### src/rtl/fetch_unit.sv
// Instruction fetch stage: owns the PC, shares the mem_access bus with execute and buffers
// address-tagged bytes in a prefetch FIFO. Define VECTOR_FETCH_EN to load the PC from 0xFFFC/D.
module fetch_unit #(
    parameter int unsigned DEPTH    = 4,
    parameter logic [15:0] RESET_PC = 16'h0000
) (
    input  logic                   clk_1,
    input  logic                   rst,
    output logic [15:0]            pc,
    output logic                   pc_data,
    output logic                   en,
    output logic                   w_rd,
    input  logic [7:0]             data_in,
    input  logic                   ex_req,
    input  logic                   ex_w_rd,
    input  logic                   jmp,
    input  logic [15:0]            jmp_addr,
    output logic                   op_valid,
    output logic [7:0]             op_byte,
    output logic [15:0]            op_pc,
    input  logic                   op_ready,
    output logic [$clog2(DEPTH):0] fill
);

    localparam int unsigned AW      = $clog2(DEPTH);
    localparam logic [AW:0] FullCnt = (AW + 1)'(DEPTH);

`ifdef VECTOR_FETCH_EN
    localparam logic [15:0] ResetPc = 16'hfffc;

    typedef enum logic [1:0] {StVecLo, StVecHi, StRun} state_e;

    state_e     state_q;
    logic [7:0] vec_lo_q;
`else
    localparam logic [15:0] ResetPc = RESET_PC;
`endif

    logic [15:0]   pc_q;
    logic [AW-1:0] wr_ptr_q;
    logic [AW-1:0] rd_ptr_q;
    logic [AW:0]   fill_q;
    logic [AW:0]   fill_d;
    logic [7:0]    byte_q [DEPTH];
    logic [15:0]   tag_q  [DEPTH];
    logic          run;
    logic          vec_rd;
    logic          fetch;
    logic          pop;

    always_comb begin
        run    = 1'b1;
        vec_rd = 1'b0;
        pc     = pc_q;
`ifdef VECTOR_FETCH_EN
        run    = (state_q == StRun);
        vec_rd = !run && !ex_req;
        if (!run) pc = {15'h7ffe, state_q == StVecHi};
`endif
        // No lookahead: a pop from a full FIFO does not free a slot this cycle.
        fetch = run && !jmp && !ex_req && (fill_q != FullCnt);
        pop   = (fill_q != '0) && op_ready;

        case ({fetch, pop})
            2'b10:   fill_d = fill_q + 1'b1;
            2'b01:   fill_d = fill_q - 1'b1;
            default: fill_d = fill_q;
        endcase

        en      = 1'b0;
        pc_data = 1'b1;
        w_rd    = 1'b0;
        if (rst) begin
            if (ex_req) begin
                en      = 1'b1;
                pc_data = 1'b0;
                w_rd    = ex_w_rd;
            end else if (fetch || vec_rd) begin
                en = 1'b1;
            end
        end
    end

    assign op_valid = (fill_q != '0);
    assign op_byte  = byte_q[rd_ptr_q];
    assign op_pc    = tag_q[rd_ptr_q];
    assign fill     = fill_q;

    always_ff @(posedge clk_1 or negedge rst) begin
        if (!rst) begin
            pc_q     <= ResetPc;
            wr_ptr_q <= '0;
            rd_ptr_q <= '0;
            fill_q   <= '0;
            for (int i = 0; i < int'(DEPTH); i++) begin
                byte_q[i] <= '0;
                tag_q[i]  <= '0;
            end
`ifdef VECTOR_FETCH_EN
            state_q  <= StVecLo;
            vec_lo_q <= '0;
`endif
        end else begin
            if (run && jmp) begin
                // Flush wins over any pop presented in the same cycle.
                pc_q     <= jmp_addr;
                wr_ptr_q <= '0;
                rd_ptr_q <= '0;
                fill_q   <= '0;
            end else begin
                if (fetch) begin
                    byte_q[wr_ptr_q] <= data_in;
                    tag_q[wr_ptr_q]  <= pc_q;
                    wr_ptr_q         <= wr_ptr_q + 1'b1;
                    pc_q             <= pc_q + 16'd1;
                end
                if (pop) rd_ptr_q <= rd_ptr_q + 1'b1;
                fill_q <= fill_d;
            end
`ifdef VECTOR_FETCH_EN
            case (state_q)
                StVecLo: begin
                    if (!ex_req) begin
                        vec_lo_q <= data_in;
                        state_q  <= StVecHi;
                    end
                end
                StVecHi: begin
                    if (!ex_req) begin
                        pc_q    <= {data_in, vec_lo_q};
                        state_q <= StRun;
                    end
                end
                default: ;
            endcase
`endif
        end
    end

endmodule

### config.mk
export PLATFORM = ihp-sg13g2
export DESIGN_NAME = fetch_unit
export DESIGN_NICKNAME = d
export VERILOG_FILES = /design/src/rtl/fetch_unit.sv
export SDC_FILE = /design/constraint.sdc
export NUM_CORES = 1
export LEC_CHECK = 0
export ABC_AREA = 1
export BUFFER_PORTS_ARGS = -buffer_cell sg13g2_buf_4
export CELL_PAD_IN_SITES_DETAIL_PLACEMENT = 1
export CELL_PAD_IN_SITES_GLOBAL_PLACEMENT = 1
export CORE_AREA = 20 20 193 196
export CTS_BUF_LIST = sg13g2_buf_8
export DETAILED_ROUTE_END_ITERATION = 8
export DIE_AREA = 0 0 213 216
export PLACE_DENSITY = 0.66
export SYNTH_ARGS = -nofsm -noshare
export SYNTH_HDL_FRONTEND = slang
export SYNTH_SLANG_ARGS = --single-unit
### constraint.sdc
create_clock -name clk_1 -period 2.25 [get_ports clk_1]
set_input_delay 0.45 -clock clk_1 [delete_from_list [all_inputs] [get_ports clk_1]]
set_output_delay 0.45 -clock clk_1 [all_outputs]
set_load 0.02 [all_outputs]
# Word-level counts from Yosys, hierarchy flattened
# Cells that the tools add are included.
dict set report classes {
  n_eq_ne 3
  n_lt_le_gt_ge 3
  bitwise 3
  n_addsub 5
  n_reduce_logical 11
  mux 27
}
# cell n
set ops {}
lappend ops {{2-to-1 mux 16 bit} 5}
lappend ops {{bitwise mux 64 bit} 1}
lappend ops {{binary-select mux 16 bit (select 2 bit)} 1}
lappend ops {{bitwise mux 32 bit} 1}
lappend ops {{demux 16 bit (select 2 bit)} 1}
lappend ops {{2-to-1 mux 8 bit} 3}
lappend ops {{adder 16 x 1 -> 16 bit (second input constant)} 1}
lappend ops {{binary-select mux 8 bit (select 2 bit)} 1}
lappend ops {{demux 8 bit (select 2 bit)} 1}
lappend ops {{2-to-1 mux 2 bit} 4}
lappend ops {{2-to-1 mux 1 bit} 7}
lappend ops {{>= comparator 3 bit (second input constant)} 2}
lappend ops {{NOT 2 -> 3 bit} 2}
lappend ops {{one-hot mux 3 bit (2 select lines)} 1}
lappend ops {{nonzero test 3 bit} 2}
lappend ops {{adder 2 x 1 -> 2 bit (second input constant)} 2}
lappend ops {{logical AND 1 bit} 4}
lappend ops {{nonzero test 2 bit} 2}
lappend ops {{adder 3 x 1 -> 3 bit (second input constant)} 1}
lappend ops {{< comparator 3 x 1 -> 1 bit (second input constant)} 1}
lappend ops {{2-to-1 mux 3 bit} 1}
lappend ops {{inequality test 3 bit (second input constant)} 1}
lappend ops {{subtractor 3 x 1 -> 3 bit (second input constant)} 1}
lappend ops {{equality test 2 x 1 -> 1 bit (second input constant)} 1}
lappend ops {{4 further kinds} 5}
dict set report totals {
  input_bits 30
  regBits 119
  output_inout_bits 47
  word_cells 64
}

# Longest topological paths before layout
# Gate-level depths: netlist of the first run.
dict set report depth {
  ltp_word 6
  ltp_mapped 10
}

# Worst setup path after synthesis of the first run
# OpenSTA, ideal clock, no wires.
dict set report synth_path {
  path_type {register -> register}
  start {register pc_q[2] (netlist: pc[2])}
  end {register pc_q[15] (netlist: pc[15])}
  setup_time_ns 0.120
  setup_slack_ns 0.741
  t_arrival_ns 1.389
  path_buffers 0
  stages_incl_launch_ff 11
  synth_period_minus_slack_ns 1.509
  required_ns 2.130
  path_cell_list {dfrbpq_1 -> inv_2 -> nor3_2 -> nand4_1 -> nor3_2 -> nand4_1 -> nor3_2 -> nand2_2 -> nand2_1 -> nand3_1 -> nand2_1}
}
dict set report synth_via {
  elab_chain_cells 3
}
# item line
set synth_lines {}
lappend synth_lines {{start, declared} 39} ;# logic [15:0] pc_q;
lappend synth_lines {{start signal, assigned} 91} ;# pc_q <= ResetPc;
lappend synth_lines {{start signal, assigned} 106} ;# pc_q <= jmp_addr;
lappend synth_lines {{start signal, assigned} 115} ;# pc_q <= pc_q + 16'd1;
lappend synth_lines {{adder 16 x 1 -> 16 bit} 115}
lappend synth_lines {{2-to-1 mux 16 bit} 111} ;# if (fetch) begin
lappend synth_lines {{2-to-1 mux 16 bit} 104} ;# if (run && jmp) begin
# No other way between the ends. The select of a mux whose other input is x is not followed.
# A chain may end at the register's enable or synchronous reset.

# Final worst setup path of the first run
dict set report layout_path {
  start {register rd_ptr_q[0]}
  end {output port op_pc[1]}
}
dict set report layout_via {
  elab_chain_cells 4
}
# item line
set layout_lines {}
lappend layout_lines {{start, declared} 41} ;# logic [AW-1:0] rd_ptr_q;
lappend layout_lines {{start signal, assigned} 117} ;# if (pop) rd_ptr_q <= rd_ptr_q + 1'b1;
lappend layout_lines {{NOT 2 -> 3 bit (not written as such)} 86} ;# assign op_pc = tag_q[rd_ptr_q];
lappend layout_lines {{binary-select mux 16 bit (select 2 bit)} 86}
lappend layout_lines {{2-to-1 mux 16 bit (not written as such) (2 in series)} 86}
lappend layout_lines {{end, declared} 20} ;# output logic [15:0] op_pc,
# No other way between the ends. The select of a mux whose other input is x is not followed.

==> impl_metrics.env, run 1 <==
export IMPL_setup_tns_ns=0
export IMPL_power_leakage_uw=1.06
export IMPL_overflow=0
export IMPL_synthCells=624
export IMPL_synthToLayoutAreaGrowth_pct=26.2
export IMPL_ys_ff_latch=119
export IMPL_first_iter_violations=259
export IMPL_yosysTopAreaCell="dfrbpq_1"
export IMPL_synth_main_ff_cell="dfrbpq_1"
export IMPL_hold_path_class="register to register"
export IMPL_die_y_um=216
export IMPL_rsz0062_at_grt="no"
export IMPL_cp_end_kind="output port"
export IMPL_die_area_mm2=0.0460
export IMPL_r2r_slack_ns=0.56
export IMPL_grt_pass1_wl_um=36400
export IMPL_relSlewSlack_pct=86.9
export IMPL_layout_min_cycle_time_ns=1.84
export IMPL_cts_buffers=49
export IMPL_vias=4926
export IMPL_track_usage_pct=6.78
export IMPL_place_area_mm2=0.0114
export IMPL_n_tap_cell=0
export IMPL_fillers=2035
export IMPL_layout_nets=820
export IMPL_avgSynthCellArea_um2=16.0
export IMPL_rows=45
export IMPL_ys_top_cells_by_count="nand2_1 (172), dfrbpq_1 (119), o21ai_1 (112), a21oi_1 (56), buf_1 (42)"
export IMPL_via_per_inst=6.18
export IMPL_clk_pin_slew_worst_paths_ns=0.02
export IMPL_clk_latency_ns=0.30
export IMPL_critPathMaxFanout=7
export IMPL_die_width_um=213
export IMPL_worst_slew_pin_slew_ns=0.327
export IMPL_wl_per_cell_um=28.8
export IMPL_crit_slowest_cell="dfrbpq_1"
export IMPL_routabilityCongestion=0.525
export IMPL_powerDensity_mw_per_mm2=676
export IMPL_first_pass_iters=4
export IMPL_synthesis_area_mm2=0.0100
export IMPL_worstPathArrival_ns=1.39
export IMPL_final_hold_viol_count=0
export IMPL_setup_viol=0
export IMPL_io_pin_count=77
export IMPL_synth_nets=654
export IMPL_route_metal3_wl_um=10600
export IMPL_critPathMaxStageDelay_ns=0.19
export IMPL_grt_pass1_vias=5470
export IMPL_post_cts_setup_buffers=0
export IMPL_layout_drive_gt1_share_pct=17.8
export IMPL_path_buf_inv=5
export IMPL_core_area_mm2=0.0294
export IMPL_crit_family="buffers and inverters"
export IMPL_drc_errors=0
export IMPL_clockBufferDepth=3
export IMPL_metal2_length_um=12000
export IMPL_synth_area_top_cells="dfrbpq_1 (58%), nand2_1 (12%), o21ai_1 (10%)"
export IMPL_finalClockSkew_ns=0.00550
export IMPL_cts_max_level=5
export IMPL_cts_hold_buf=0
export IMPL_status="complete, but fails checks"
export IMPL_cts_sinks=119
export IMPL_crit_type="register to output port"
export IMPL_min_period_over_period_pct=81.6
export IMPL_synthDistinctLibCells=21
export IMPL_max_freq_mhz=545
export IMPL_slew_viol_final=0
export IMPL_hpwl_um=17400
export IMPL_startpoint_type="register"
export IMPL_grt_max_degree=17
export IMPL_diodes=0
export IMPL_cts_tree="built"
export IMPL_yosys_warnings=1
export IMPL_cp_cell_sequence="inv_1 > buf_1 > buf_1 > buf_1 > nand2_1 > a22oi_1 > buf_4"
export IMPL_root_buffer="buf_8"
export IMPL_required_ns=1.80
export IMPL_synth_seq_area_share_pct=58.3
export IMPL_design_area_mm2=0.0126
export IMPL_final_antenna_net_count=0
export IMPL_finalWirelength_um=23000
export IMPL_violations="max-fanout violations"
export IMPL_max_cap_violations=0
export IMPL_yosysMostFrequentCell="nand2_1"
export IMPL_crit_path_frequent_cell="buf_1"
export IMPL_antenna_found_initial=0
export IMPL_wl_metal4_um=358
export IMPL_vdd_ir_drop_max_mv=9.62
export IMPL_drv_fanout=1
export IMPL_cts_resized_gates=0
export IMPL_synth_top_area_share_pct=58.3
export IMPL_start_util_pct=34.0
export IMPL_io_buffers=76
## metrics by stage
stage          setup WS (ns)  hold slack [ns]  utilization (%)  total power [uW]  cells
2_1_floorplan          0.741            0.268                -              5300    624
3_3_place_gp           0.604            0.278             38.8              6150    739
3_5_place_dp           0.459            0.282             38.8              6230    739
4_1_cts                0.358            0.290             42.9              8610    797
5_1_grt                0.203            0.289             42.9              8970    797
6_report               0.414            0.290             42.9              8530    797
## tightest hold or removal path, stage by stage, from the launching register on
cell      delay (ns)
dfrbpq_1        0.17
nand2_1         0.04
o21ai_1         0.04
## cells by family after synthesis
logic type | synth area share, %
compound gates | 19.4
simple gates | 16.1
flops | 58.3
xor+xnor | 0.726
buf+inv | 5.48
## sequential cells by signal (all words and copies together), names as in the netlist
name      count
wr_ptr_q      2
tag_q        64
pc           16
rd_ptr_q      2
byte_q       32
fill          3
## routing by layer
layer	up-vias	global-route usage, %	part of all wire [%]
Metal4	0	0	1.6
Metal3	61	11.2	46
Metal1	2544	-	-
Metal5	-	0	0
Metal2	2321	16.4	52
## power breakdown
group	internal (uW)	switching, uW
Sequential	4010	313
Combinational	780	1070
Clock	1600	756
Total	6390	2140
## final timing paths
check	endpoint	depth (start not counted)	from
max	op_pc[1]	7	rd_ptr_q[0]$_DFFE_PN0P_
min	byte_q[12]$_DFFE_PN0P_	2	byte_q[12]$_DFFE_PN0P_
max reg2reg	pc[15]$_DFFE_PN0P_	10	pc[2]$_DFFE_PN0P_
min reg2reg	byte_q[12]$_DFFE_PN0P_	2	byte_q[12]$_DFFE_PN0P_
max in group asynchronous	byte_q[30]$_DFFE_PN0P_	5	rst
min in group asynchronous	fill[2]$_DFFE_PN0P_	1	rst
## cell usage in the layout, fill, tap and decap left out, types with 2 or more instances in the layout
cell,instances
a21oi_1,56
xnor2_1,4
nand2_2,2
dfrbpq_1,119
nor3_2,3
nand3_1,14
inv_1,45
nand4_1,2
nor2_1,9
o21ai_1,112
buf_2,5
inv_2,4
buf_1,75
buf_8,49
nand2b_1,3
nor3_1,3
nand2_1,172
a22oi_1,37
buf_4,79
## cell type report
type | instances | area (um^2) | share of cell area [%]
Clock buffer | 49 | 1160 | 9.16
Clock inverter | 9 | 49.0 | 0.388
Inverter | 40 | 225 | 1.78
Multi-Input combinational cell | 421 | 3620 | 28.7
Sequential cell | 119 | 5830 | 46.2
Timing Repair Buffer | 159 | 1740 | 13.8
Note: power is estimated with default switching activity, not from simulation.
==> inputs of run 2 (changes only) <==
clock period = 1.7 ns   (was 2.25 ns; I/O delays follow)
==> run 2 against run 1 <==
  * The run still ends with max-fanout violations unresolved
  * First-iteration DRC count down 31%
  * Combinational power rose by 34%
  * Routed wire length decreased by 0.67%
  * Die area did not move
  * Design area rose by 0.76%
  * Worst setup slack got worse by 0.29 ns
  * Worst hold slack worse by 0.085 ns
  * Critical path depth shrank 1
  * Non-clock buffer count rose by 8
  * Total power increased by 32%
  * Sequential power grew 32%
  * Sequential share of layout area shrank 0.33 points
  * Critical endpoint is now op_pc[9]
  * Largest cell class unchanged
  * Largest power group unchanged
  * Highest routed layer unchanged
==> impl_metrics.env, run 2 (same netlist as run 1, synthesis figures left out) <==
export IMPL_pwr_share_comb_pct=21.9
export IMPL_grt_pass1_vias=5459
export IMPL_vias=4933
export IMPL_regMostFlops="tag_q"
export IMPL_antenna_found_initial=0
export IMPL_io_buffers=76
export IMPL_layout_nets=828
export IMPL_max_cap_violations=0
export IMPL_clk_pin_slew_worst_paths_ns=0.02
export IMPL_pwr_share_seq_pct=50.7
export IMPL_place_area_mm2=0.0115
export IMPL_power_leakage_uw=1.05
export IMPL_rows=45
export IMPL_hold_path_class="input port to register"
export IMPL_cts_max_level=5
export IMPL_overflow=0
export IMPL_die_area_mm2=0.0460
export IMPL_crit_type="register to output port"
export IMPL_cp_end_kind="output port"
export IMPL_grt_pass1_wl_um=36200
export IMPL_routabilityCongestion=0.526
export IMPL_relSlewSlack_pct=88.0
export IMPL_core_area_mm2=0.0294
export IMPL_diodes=0
export IMPL_crit_path_frequent_cell="buf_2"
export IMPL_finalWirelength_um=22800
export IMPL_startpoint_type="register"
export IMPL_root_buffer="buf_8"
export IMPL_holdWs_ns=0.205
export IMPL_io_pin_count=77
export IMPL_cts_sinks=119
export IMPL_start_util_pct=34.0
export IMPL_first_iter_violations=180
export IMPL_slew_viol_final=0
export IMPL_finalClockSkew_ns=0.00617
export IMPL_max_freq_mhz=634
export IMPL_final_hold_viol_count=0
export IMPL_first_pass_iters=4
export IMPL_design_area_mm2=0.0127
export IMPL_critPathMaxFanout=8
export IMPL_grt_max_degree=17
export IMPL_vdd_ir_drop_max_mv=8.56
export IMPL_swShare_pct=24.9
export IMPL_die_y_um=216
export IMPL_p_total_uw=11300
export IMPL_clockBufferDepth=3
export IMPL_clkPwrFrac_pct=27.4
export IMPL_layout_min_cycle_time_ns=1.58
export IMPL_largest_register_ffs=64
export IMPL_required_ns=1.36
export IMPL_synthToLayoutAreaGrowth_pct=27.1
export IMPL_post_cts_setup_buffers=0
export IMPL_clk_latency_ns=0.30
export IMPL_metal2_length_um=12000
export IMPL_die_width_um=213
export IMPL_drv_fanout=1
export IMPL_cts_buffers=49
export IMPL_status="complete, but fails checks"
export IMPL_cts_tree="built"
export IMPL_worst_slew_pin_slew_ns=0.300
export IMPL_wl_per_cell_um=28.4
export IMPL_worstPathArrival_ns=1.24
export IMPL_track_usage_pct=6.70
export IMPL_rsz0062_at_grt="no"
export IMPL_powerDensity_mw_per_mm2=888
export IMPL_min_period_over_period_pct=92.8
export IMPL_layout_drive_gt1_share_pct=19.3
export IMPL_via_per_inst=6.13
export IMPL_violations="max-fanout violations"
export IMPL_crit_slowest_cell="dfrbpq_2"
export IMPL_setup_viol=0
export IMPL_critPathMaxStageDelay_ns=0.21
export IMPL_final_antenna_net_count=0
export IMPL_route_metal3_wl_um=10700
export IMPL_internal_power_uw=8480
export IMPL_n_tap_cell=0
export IMPL_cp_cell_sequence="inv_2 > buf_2 > buf_2 > nand2_1 > a22oi_1 > buf_4"
export IMPL_power_switching_uw=2810
export IMPL_layout_common_cells="nand2_1 (172), dfrbpq_1 (118), o21ai_1 (112)"
export IMPL_crit_family="buffers and inverters"
export IMPL_hpwl_um=17300
export IMPL_drc_errors=0
export IMPL_final_common_cell="nand2_1"
export IMPL_wl_metal4_um=162
export IMPL_path_buf_inv=4
## run 2: cell count changes in the layout (fill, tap and decap cells not counted), sizes merged
cell / before / now
buf: 208 / 216
## run 2: worst register-to-register path, stage delays in order, from the launching register on
cell	delay (ns)
dfrbpq_1	0.20
nor2_1	0.12
a21oi_1	0.12
nand2_1	0.11
buf_1	0.19
nand2_1	0.18
o21ai_1	0.19
a21oi_1	0.15
nor3_1	0.11
## run 2: timing repair
item / in CTS / in global routing
setup endpoints to repair: 10 / 18
resized for setup: 5 / 7
hold buffers: 0 / 0
## run 2: cell type report
class	count	area, um^2
inverters	40	229
flip-flops and latches	119	5830
clock inverters	9	49.0
fillers	2046	16700
clock buffers	49	1160
multi-input cells	421	3620
repair buffers	167	1830
## run 2: metal layers
| layer | vias up | GRT usage (%) | share of wire [%] |
|---|---|---|---|
| Metal5 | - | 0 | 0 |
| Metal4 | 0 | 0 | 0.71 |
| Metal3 | 42 | 11.4 | 47 |
| Metal2 | 2331 | 15.8 | 52 |
| Metal1 | 2560 | - | - |
## run 2: power groups by stage
stage,registers [uW],clock network [uW],logic (uW)
2_1_floorplan,5660,0,1360
3_3_place_gp,5730,0,2410
3_5_place_dp,5750,0,2480
4_1_cts,5730,3130,2510
5_1_grt,5820,3270,2770
6_report,5730,3100,2470
## run 2: path summary, 6_finish.rpt
check | from | depth (start not counted) | to | slack (ns)
min | jmp | 2 | fill[2]$_DFFE_PN0P_ | 0.21
min in group asynchronous | rst | 2 | tag_q[46]$_DFFE_PN0P_ | 0.34
max reg2reg | fill[0]$_DFFE_PN0P_ | 8 | fill[2]$_DFFE_PN0P_ | 0.19
max | rd_ptr_q[0]$_DFFE_PN0P_ | 6 | op_pc[9] | 0.12
min reg2reg | tag_q[20]$_DFFE_PN0P_ | 2 | tag_q[20]$_DFFE_PN0P_ | 0.29
max in group asynchronous | rst | 4 | byte_q[29]$_DFFE_PN0P_ | 0.79
## run 2: through the flow
stage	worst slack, ns	TNS, ns	cells	util [%]
2_1_floorplan	0.191	0	624	-
3_3_place_gp	0.262	0	747	39.1
3_5_place_dp	0.154	0	747	39.1
4_1_cts	-0.000414	-0.000414	805	43.2
5_1_grt	0.000874	0	805	43.3
6_report	0.122	0	805	43.3
==> inputs of run 3 (changes only) <==
CELL_PAD_IN_SITES_DETAIL_PLACEMENT = not set   (was 1)
CELL_PAD_IN_SITES_GLOBAL_PLACEMENT = not set   (was 1)
PLACE_DENSITY = 0.55   (was 0.66)
RECOVER_POWER = 50   (was not set)
SLEW_MARGIN = 20   (was not set)
==> run 3 against run 2 <==
  * Worst setup slack better by 0.0037 ns
  * Clock power is essentially flat
  * Routed wire length is 2.6% lower
  * The run still ends with max-fanout violations unresolved
  * Register-to-register slack gained 0.05 ns
  * Clock skew down 0.0010 ns
  * Largest power group unchanged
  * Fmax rose by 0.24%
  * Largest cell class unchanged
==> impl_metrics.env, run 3 (same netlist as run 1, synthesis figures left out) <==
export IMPL_cp_end_kind="output port"
export IMPL_rsz0062_at_grt="no"
export IMPL_via_per_inst=6.09
export IMPL_wl_metal4_um=331
export IMPL_final_hold_viol_count=0
export IMPL_p_total_uw=11200
export IMPL_route_metal3_wl_um=10800
export IMPL_min_to="rd_ptr_q[1]$_DFFE_PN0P_"
export IMPL_layout_drive_gt1_share_pct=16.9
export IMPL_hold_start="jmp"
export IMPL_fillers=1834
export IMPL_io_pin_count=77
export IMPL_required_ns=1.36
export IMPL_vias=4906
export IMPL_clkPwrFrac_pct=27.7
export IMPL_max_freq_mhz=635
export IMPL_power_leakage_uw=1.12
export IMPL_holdPathStages=2
export IMPL_die_area_mm2=0.0460
export IMPL_grt_pass1_vias=5253
export IMPL_reg2reg_from="pc[2]$_DFFE_PN0P_"
export IMPL_cts_buffers=49
export IMPL_n_tap_cell=0
export IMPL_overflow=0
export IMPL_critPathMaxFanout=7
export IMPL_status="complete, but fails checks"
export IMPL_swShare_pct=24.9
export IMPL_routabilityCongestion=0.531
export IMPL_min_period_over_period_pct=92.6
export IMPL_cts_tree="built"
export IMPL_clk_pin_slew_worst_paths_ns=0.02
export IMPL_pwr_share_comb_pct=21.2
export IMPL_largest_register_ffs=64
export IMPL_metal2_length_um=11100
export IMPL_crit_type="register to output port"
export IMPL_relSlewSlack_pct=88.5
export IMPL_r2r_end="pc[15]$_DFFE_PN0P_"
export IMPL_max_cap_violations=0
export IMPL_die_y_um=216
export IMPL_finalClockSkew_ns=0.00516
export IMPL_diodes=0
export IMPL_start_util_pct=34.0
export IMPL_first_pass_iters=4
export IMPL_clockBufferDepth=3
export IMPL_hpwl_um=16700
export IMPL_setup_viol=0
export IMPL_layout_nets=828
export IMPL_drc_errors=0
export IMPL_antenna_found_initial=0
export IMPL_violations="max-fanout violations"
export IMPL_clk_latency_ns=0.30
export IMPL_setup_tns_ns=0
export IMPL_internal_power_uw=8430
export IMPL_vdd_ir_drop_max_mv=12.5
export IMPL_drv_fanout=1
export IMPL_r2r_cells=10
export IMPL_io_buffers=76
export IMPL_pwr_share_seq_pct=51.1
export IMPL_final_common_cell="nand2_1"
export IMPL_multiInputGateArea_mm2=0.00362
export IMPL_track_usage_pct=6.59
export IMPL_rows=45
export IMPL_cts_hold_buf=0
export IMPL_r2r_slack_ns=0.24
export IMPL_final_antenna_net_count=0
export IMPL_synthToLayoutAreaGrowth_pct=25.7
export IMPL_cts_max_level=5
export IMPL_wl_per_cell_um=27.6
export IMPL_worstPathArrival_ns=1.23
export IMPL_design_area_mm2=0.0126
export IMPL_first_iter_violations=198
export IMPL_place_area_mm2=0.0115
export IMPL_grt_pass1_wl_um=35000
export IMPL_grt_max_degree=17
export IMPL_layout_min_cycle_time_ns=1.57
export IMPL_startpoint_type="register"
export IMPL_regMostFlops="tag_q"
export IMPL_root_buffer="buf_8"
export IMPL_slew_viol_final=0
export IMPL_finalWirelength_um=22200
export IMPL_die_width_um=213
export IMPL_hold_path_class="input port to register"
export IMPL_worst_slew_pin_slew_ns=0.289
export IMPL_powerDensity_mw_per_mm2=893
export IMPL_regArea_mm2=0.00583
export IMPL_cts_sinks=119
export IMPL_power_switching_uw=2800
export IMPL_core_area_mm2=0.0294
export IMPL_layout_common_cells="nand2_1 (172), dfrbpq_1 (118), o21ai_1 (112)"
-- run 3: changes by cell type in the layout (fill, tap and decap cells not counted) --
cell	previous run	this run
inv_4	0	1
buf_2	14	15
buf_4	79	61
inv_2	6	4
buf_8	50	49
inv_1	43	44
buf_1	73	91
-- run 3: metal layers --
layer   track usage (%)  part of all wire [%]  vias up
Metal1                -                     -     2565
Metal2             15.2                    50     2278
Metal3             11.5                    49       61
Metal4                0                   1.5        2
Metal5                0                 0.067        -
-- run 3: timing repair --
action,4_1_cts,5_1_grt
cloned,0,0
setup buffers,0,0
pin swaps,0,0
resized for setup,2,9
setup endpoints to repair,8,17
endpoints found under the hold margin,0,0
-- run 3: area by class of cell --
cell class | instances | share of cell area (%)
repair buffers | 167 | 13.4
clock inverters | 9 | 0.390
flip-flops and latches | 119 | 46.4
inverters | 40 | 1.83
multi-input cells | 421 | 28.8
clock buffers | 49 | 9.19
-- run 3: per-stage QoR --
step / util, % / worst slack [ns] / std cells / hold slack (ns)
2_1_floorplan: - / 0.191 / 624 / 0.268
3_3_place_gp: 39.1 / 0.249 / 747 / 0.278
3_5_place_dp: 39.1 / 0.224 / 747 / 0.282
4_1_cts: 43.2 / 0.0105 / 805 / 0.191
5_1_grt: 42.8 / 0.00285 / 805 / 0.183
6_report: 42.8 / 0.126 / 805 / 0.208
-- run 3: worst max path at each step --
stage                            startpoint                     end  slack [ns]
floorplan                 pc[2]$_DFFE_PN0P_      pc[15]$_DFFE_PN0P_        0.19
global placement                        jmp  byte_q[16]$_DFFE_PN0P_        0.25
detailed placement                      jmp     fill[2]$_DFFE_PN0P_        0.22
CTS                 rd_ptr_q[0]$_DFFE_PN0P_              op_byte[0]        0.01
global route        rd_ptr_q[1]$_DFFE_PN0P_              op_byte[0]       0.003
finish              rd_ptr_q[1]$_DFFE_PN0P_                op_pc[2]        0.13
-- run 3: power by group through the flow --
stage	Sequential [uW]	Clock (uW)	Combinational, uW
3_5_place_dp	5760	0	2460
6_report	5740	3110	2380
2_1_floorplan	5660	0	1360
4_1_cts	5740	3140	2480
5_1_grt	5820	3280	2700
3_3_place_gp	5750	0	2420
-- run 3: worst max-delay path, stage by stage, from the launching register on --
cell	delay (ns)
dfrbpq_1	0.22
inv_1	0.14
buf_2	0.17
buf_1	0.11
a21oi_1	0.05
a22oi_1	0.12
buf_4	0.14
